===== config.mk =====
export PLATFORM = asap7
export DESIGN_NAME = floor_call_panel
export DESIGN_NICKNAME = d
export VERILOG_FILES = /design/src/rtl/floor_panel_pkg.sv /design/src/rtl/floor_call_panel_pb_debounce.sv /design/src/rtl/floor_call_panel.sv
export SDC_FILE = /design/constraint.sdc
export NUM_CORES = 1
export LEC_CHECK = 0
export BUFFER_PORTS_ARGS = -buffer_cell BUFx2_ASAP7_75t_R
export CORE_UTILIZATION = 45
export CORNER = BC
export CTS_CLUSTER_SIZE = 20
export DETAILED_ROUTE_END_ITERATION = 7
export GPL_ROUTABILITY_DRIVEN = 0
export HOLD_SLACK_MARGIN = 12.0
export PLACE_DENSITY = 0.67
export SLEW_MARGIN = 20
export SYNTH_ARGS = -nofsm -noshare
export SYNTH_HDL_FRONTEND = slang
export SYNTH_SLANG_ARGS = --single-unit

===== constraint.sdc =====
# times in ps, capacitances in fF
create_clock -name clk -period 160 [get_ports clk]
set_input_delay 16 -clock clk [delete_from_list [all_inputs] [get_ports clk]]
set_output_delay 16 -clock clk [all_outputs]
set_load 2 [all_outputs]

===== src/rtl/floor_panel_pkg.sv =====
// Shared constants for the floor call panel: 7-segment glyphs (active low,
// {dp,g,f,e,d,c,b,a}) and the pbpulse field layout.
package floor_panel_pkg;

  localparam logic [7:0] SEG_BLANK = 8'hFF;
  localparam logic [7:0] SEG_U     = 8'hC1;
  localparam logic [7:0] SEG_P     = 8'h8C;
  localparam logic [7:0] SEG_D     = 8'hA1;
  localparam logic [7:0] SEG_N     = 8'hAB;

  // Index 0 is the rightmost element: glyphs for 0..F
  localparam logic [15:0][7:0] HEX_GLYPH = {
    8'h8E, 8'h86, 8'hA1, 8'hC6, 8'h83, 8'h88, 8'h90, 8'h80,
    8'hF8, 8'h82, 8'h92, 8'h99, 8'hB0, 8'hA4, 8'hF9, 8'hC0
  };

  // pbpulse fields, in units of N_FLOORS bits: {dn, up}
  localparam int UP_LSB = 0;
  localparam int DN_LSB = 1;

  function automatic logic [7:0] hex_glyph(input logic [3:0] v);
    return HEX_GLYPH[v];
  endfunction

endpackage


===== src/rtl/floor_call_panel_pb_debounce.sv =====
// One hall button: 2-flop sync, slowref-sampled debounce counter and a
// single-clock pulse on the rising edge of the clean level.
module pb_debounce #(
  parameter int DB_COUNT      = 4,
  parameter bit PB_ACTIVE_LOW = 1'b0
) (
  input  logic clk,
  input  logic resetb,
  input  logic slowref,
  input  logic i_raw,
  output logic o_pulse
);

  logic [1:0] r_sync;
  logic [3:0] r_cnt;
  logic       r_clean;
  logic       r_clean_d;
  logic       w_smp;

  assign w_smp = r_sync[1];

  always_ff @(posedge clk or negedge resetb) begin
    if (!resetb) begin
      r_sync    <= '0;
      r_cnt     <= '0;
      r_clean   <= 1'b0;
      r_clean_d <= 1'b0;
    end else begin
      r_sync    <= {r_sync[0], i_raw ^ PB_ACTIVE_LOW};
      r_clean_d <= r_clean;
      if (slowref) begin
        if (w_smp == r_clean) begin
          r_cnt <= '0;
        end else if (r_cnt == 4'(DB_COUNT - 1)) begin
          // DB_COUNT consecutive differing samples: accept the new level
          r_clean <= ~r_clean;
          r_cnt   <= '0;
        end else begin
          r_cnt <= r_cnt + 4'd1;
        end
      end
    end
  end

  assign o_pulse = r_clean & ~r_clean_d;

endmodule


===== src/rtl/floor_call_panel.sv =====
// Hall-button panel for N_FLOORS landings: debounced press pulses, latched
// up/down calls cleared by the car controller, and a 4-digit status display.
module floor_call_panel
  import floor_panel_pkg::*;
#(
  parameter  int N_FLOORS      = 4,
  parameter  int DB_COUNT      = 4,
  parameter  bit PB_ACTIVE_LOW = 1'b0,
  localparam int FLOOR_W       = $clog2(N_FLOORS)
) (
  input  logic                  clk,
  input  logic                  resetb,
  input  logic                  slowref,
  input  logic [N_FLOORS-1:0]   pb_up,
  input  logic [N_FLOORS-1:0]   pb_dn,
  input  logic [FLOOR_W-1:0]    clr_floor,
  input  logic                  clrup,
  input  logic                  clrdn,
  input  logic [FLOOR_W-1:0]    car_floor,
  input  logic                  moving,
  input  logic                  upsig,
  input  logic                  dnsig,
  output logic [2*N_FLOORS-1:0] pbpulse,
  output logic [N_FLOORS-1:0]   call_up,
  output logic [N_FLOORS-1:0]   call_dn,
  output logic                  call_any,
  output logic [7:0]            seg3,
  output logic [7:0]            seg2,
  output logic [7:0]            seg1,
  output logic [7:0]            seg0
);

  logic [1:0][N_FLOORS-1:0] w_pulse;
  logic [N_FLOORS-1:0]      w_set_up, w_set_dn, w_clr_up, w_clr_dn;
  logic [N_FLOORS-1:0]      r_call_up, r_call_dn;
  logic                     r_call_any;
  logic [7:0]               r_seg3, r_seg2, r_seg1, r_seg0;

  for (genvar f = 0; f < N_FLOORS; f++) begin : g_floor
    localparam bit UP_KEEP = (f != N_FLOORS - 1);
    localparam bit DN_KEEP = (f != 0);
    logic w_up_raw, w_dn_raw, w_here;

    // Top-floor up and ground-floor down buttons are tied to their idle level
    assign w_up_raw = (pb_up[f] & UP_KEEP) | (PB_ACTIVE_LOW & ~UP_KEEP);
    assign w_dn_raw = (pb_dn[f] & DN_KEEP) | (PB_ACTIVE_LOW & ~DN_KEEP);

    pb_debounce #(.DB_COUNT(DB_COUNT), .PB_ACTIVE_LOW(PB_ACTIVE_LOW)) u_up (
      .clk(clk), .resetb(resetb), .slowref(slowref),
      .i_raw(w_up_raw), .o_pulse(w_pulse[UP_LSB][f])
    );
    pb_debounce #(.DB_COUNT(DB_COUNT), .PB_ACTIVE_LOW(PB_ACTIVE_LOW)) u_dn (
      .clk(clk), .resetb(resetb), .slowref(slowref),
      .i_raw(w_dn_raw), .o_pulse(w_pulse[DN_LSB][f])
    );

    // A press at the floor where the car stands idle is served immediately
    assign w_here      = (car_floor == FLOOR_W'(f)) && !moving;
    assign w_set_up[f] = w_pulse[UP_LSB][f] & ~w_here;
    assign w_set_dn[f] = w_pulse[DN_LSB][f] & ~w_here;
    assign w_clr_up[f] = clrup && (clr_floor == FLOOR_W'(f));
    assign w_clr_dn[f] = clrdn && (clr_floor == FLOOR_W'(f));
  end

  always_ff @(posedge clk or negedge resetb) begin
    if (!resetb) begin
      r_call_up  <= '0;
      r_call_dn  <= '0;
      r_call_any <= 1'b0;
    end else begin
      r_call_up  <= (r_call_up | w_set_up) & ~w_clr_up;
      r_call_dn  <= (r_call_dn | w_set_dn) & ~w_clr_dn;
      r_call_any <= |{r_call_up, r_call_dn};
    end
  end

  always_ff @(posedge clk or negedge resetb) begin
    if (!resetb) begin
      r_seg3 <= SEG_BLANK;
      r_seg2 <= SEG_BLANK;
      r_seg1 <= SEG_BLANK;
      r_seg0 <= SEG_BLANK;
    end else begin
      r_seg1 <= SEG_BLANK;
      r_seg0 <= hex_glyph(4'(car_floor));
      if (moving && upsig && !dnsig) begin
        r_seg3 <= SEG_U;
        r_seg2 <= SEG_P;
      end else if (moving && dnsig && !upsig) begin
        r_seg3 <= SEG_D;
        r_seg2 <= SEG_N;
      end else begin
        r_seg3 <= SEG_BLANK;
        r_seg2 <= SEG_BLANK;
      end
    end
  end

  assign pbpulse  = w_pulse;
  assign call_up  = r_call_up;
  assign call_dn  = r_call_dn;
  assign call_any = r_call_any;
  assign seg3     = r_seg3;
  assign seg2     = r_seg2;
  assign seg1     = r_seg1;
  assign seg0     = r_seg0;

endmodule


==> results.toml <==
[status]
status = "finished clean"

[synth]
ys.flop_type = "DFFASRHQNx1"
ys_warn_count = 1
syn_area_sq_um = 53.6
synth_xor_area_share_pct = 2.39
synth-async-reset-ratio_pct = 100
synth_cell_type_count = 31
ys_ff_latch = 78
synth_adder_area_share_pct = 0
synth_compound_area_share_pct = 13.5
syn_inst = 371
avgSynthCellArea_sq_um = 0.145
synth-simple-area-share_pct = 17.1
synth_comb_area_leader = "simple AND/OR/NAND/NOR gates"
seq_area_frac_synth_pct = 55.1

[critical_path]
crit_buf_inv = 1
max_stage_delay_ps = 47
reg2reg_to = "g_floor[3].u_dn.r_cnt[2]$_DFFE_PN0P_"
cp_data_arrival_time_ps = 192
worst-path-max-fanout = 5
critPathKind = "reg2reg"
cpMaxStageDelayCell = "DFFASRHQNx1"
rr_worst_depth = 5
timing.rr.start = "g_floor[3].u_dn.r_clean$_DFFE_PN0P_"
critPathRequiredTime_ps = 195
critical-path-top-delay-family = "flip-flops"
regToRegSetupSlack_ps = 3
crit_path_frequent_cell = "AND3x1"
crit_path_cell_trace = "BUFx3 -> XOR2x2 -> AND3x1 -> AND3x1 -> AO21x1"
worst_setup_path_end_kind = "flop"
cp-start-kind = "flop"

[sta]
relSlewSlack_pct = 77.3
rsz0062_at_grt = "yes"
whs_ps = 13.4
fin_crit_sh_pct = 98.3
setup_viol = 0
tightest_slew_ps = 72.6
fin_crit_ps = 157
drv_slew = 0
fmax_ghz = 6.36
hold_viol_final = 0
finalClockSkew_ps = 2.58
finalWorstSetupSlack_ps = 2.74

[clock_tree]
cts_tree = "built"
numCtsBuffers = 9
clkSinkCount = 78
clockBufferDepth = 2
clkLatencyLatePin_ps = 47
h-tree-depth = 3
path_clk_slew_ps = 18
cts_root_buffer = "BUFx4"

[global_route]
grt_pass1_vias = 3599
track_usage_pct = 7.22
overflow = 0
grt_max_degree = 47
grt_pass1_wl_mm = 1.59

[drt]
wl_per_cell_microns = 1.44
vias = 3799
dr.pass1.iters = 3
via_per_inst = 5.81
drc_errors = 0
drt_iter0_drc = 94
wl_microns = 943
postRouteAntennaNets = 0

[power]
p_leak_nw = 31.8
powerDensity_nw_per_um2 = 37600
ir_drop_uv = 20300

[placement]
dpl.hpwl_microns = 643
dp_slack_ps = 16.2
io_buffers = 53

[die]
dieArea_sq_um = 167
fp-row-count = 40
num_io_pins = 69
die_w_microns = 12.9
core_sq_um = 117
dieHeight_microns = 12.9
start_util_pct = 45.7

[layout]
layout_common_cells = "BUFx2 (112), TIEHIx1 (91), DFFASRHQNx1 (78), INVx1 (71), AO21x1 (29)"
drive_gt1_share_pct = 34.1
final_common_cell = "BUFx2"
syn2layout_area_growth_pct = 29.4
num_antenna_cells = 0
nets = 589

[flow_run]
drv_cap = 0

[worst_hold_path]
whs_endpoint = "call_up[2]$_DFF_PN0_"
min_delay_path_depth = 5
hold_path.startpoint = "clrup"
hp-class = "in2reg"
## metrics by stage
step / cell area [sq um] / power [mW] / std cells / util, % / TNS, ps
2_1_floorplan: 57.6 / 1.77 / 461 / - / 0
3_3_place_gp: 61.7 / 1.93 / 564 / 52.7 / 0
3_5_place_dp: 61.7 / 1.95 / 564 / 52.7 / 0
4_1_cts: 68.8 / 2.58 / 648 / 58.7 / 0
5_1_grt: 69.4 / 2.71 / 654 / 59.2 / -3.45
6_report: 69.4 / 2.61 / 654 / 59.2 / 0
## registers in the layout (all words and copies together) (netlist names), 6 cells and up
signal / flops
g_floor.u_up.r_sync: 6
g_floor.u_up.r_cnt: 16
g_floor.u_dn.r_sync: 6
seg0: 6
g_floor.u_dn.r_cnt: 16
## layer usage
| layer | global-route usage, % | wire (microns) | vias up | part of all wire (%) |
|---|---|---|---|---|
| M7 | 0 | 0 | - | 0 |
| M6 | 0 | 0 | 0 | 0 |
| M5 | 2.39 | 29 | 0 | 3.1 |
| M4 | 2.55 | 90 | 33 | 9.5 |
| M3 | 14.4 | 458 | 184 | 49 |
| M2 | 16.3 | 364 | 2099 | 39 |
| M1 | - | - | 1483 | - |
## where the power goes
group | switching, mW | internal (mW) | total [mW]
Combinational | 0.471 | 0.542 | 1.01
Clock | 0.248 | 0.274 | 0.522
Sequential | 0.185 | 0.891 | 1.08
## cells in the mapped netlist, types with 5 or more instances
| library cell | count | share of area (%) |
|---|---|---|
| INVx1 | 76 | 6.2 |
| AO21x1 | 29 | 4.7 |
| OR3x1 | 14 | 2.3 |
| XOR2x2 | 5 | 1.5 |
| AND4x1 | 14 | 2.7 |
| AO22x1 | 5 | 1.2 |
| NOR2x1 | 16 | 2.6 |
| AOI21x1 | 10 | 2.2 |
| OAI21x1 | 6 | 1.3 |
| BUFx2 | 35 | 4.8 |
| DFFASRHQNx1 | 78 | 55 |
| AND5x1 | 7 | 1.5 |
| AND2x2 | 16 | 2.6 |
| AND3x1 | 20 | 3.3 |
| OA21x2 | 7 | 1.3 |
## how the worst max path moves through the flow
stage / from / to / slack [ps] / cells past startpoint
6_report: g_floor[3].u_dn.r_clean$_DFFE_PN0P_ / g_floor[3].u_dn.r_cnt[2]$_DFFE_PN0P_ / 3 / 5
5_1_grt: g_floor[2].u_up.r_clean$_DFFE_PN0P_ / pbpulse[2] / -2 / 4
4_1_cts: g_floor[2].u_up.r_clean$_DFFE_PN0P_ / pbpulse[2] / 0.2 / 4
3_5_place_dp: g_floor[3].u_dn.r_clean$_DFFE_PN0P_ / g_floor[3].u_dn.r_cnt[2]$_DFFE_PN0P_ / 16 / 4
3_3_place_gp: g_floor[3].u_dn.r_clean$_DFFE_PN0P_ / g_floor[3].u_dn.r_cnt[2]$_DFFE_PN0P_ / 18 / 4
2_1_floorplan: g_floor[2].u_up.r_clean$_DFFE_PN0P_ / g_floor[2].u_up.r_cnt[2]$_DFFE_PN0P_ / 18 / 3
## layout make-up
cell class                      count  area [sq um]
Fill cell                         661          47.8
Sequential cell                    78          29.6
Multi-Input combinational cell    175          17.7
Timing Repair Buffer              135          10.3
Tie cell                           92          4.02
Inverter                           78          3.53
Tap cell                           80          2.33
Clock buffer                       14          1.75
Clock inverter                      2         0.146
## worst reg2reg max path, delay by kind of cell, from the launching register on
| kind | cells | stage delay, ps |
|---|---|---|
| AO/OA/AOI/OAI | 1 | 12 |
| XOR/XNOR | 1 | 28 |
| AND/OR/NAND/NOR | 2 | 40 |
| buffers and inverters | 1 | 19 |
| flip-flops | 1 | 47 |
## kinds of logic (layout without fill, tap and decap cells)
| logic type | count (synthesis) | after routing |
|---|---|---|
| AO/OA/AOI/OAI | 68 | 68 |
| XOR/XNOR | 8 | 8 |
| buffers and inverters | 116 | 229 |
| flip-flops | 78 | 78 |
| other | 2 | 92 |
| AND/OR/NAND/NOR | 99 | 99 |
## repair_timing
item / in CTS / in global routing
hold endpoints to repair: 106 / 6
hold buffers: 59 / 2
pin swaps: 0 / 1
setup buffers: 11 / 4
endpoints found under the setup margin: 8 / 7
gates resized for setup: 3 / 6
(Power assumes the default switching activity.)
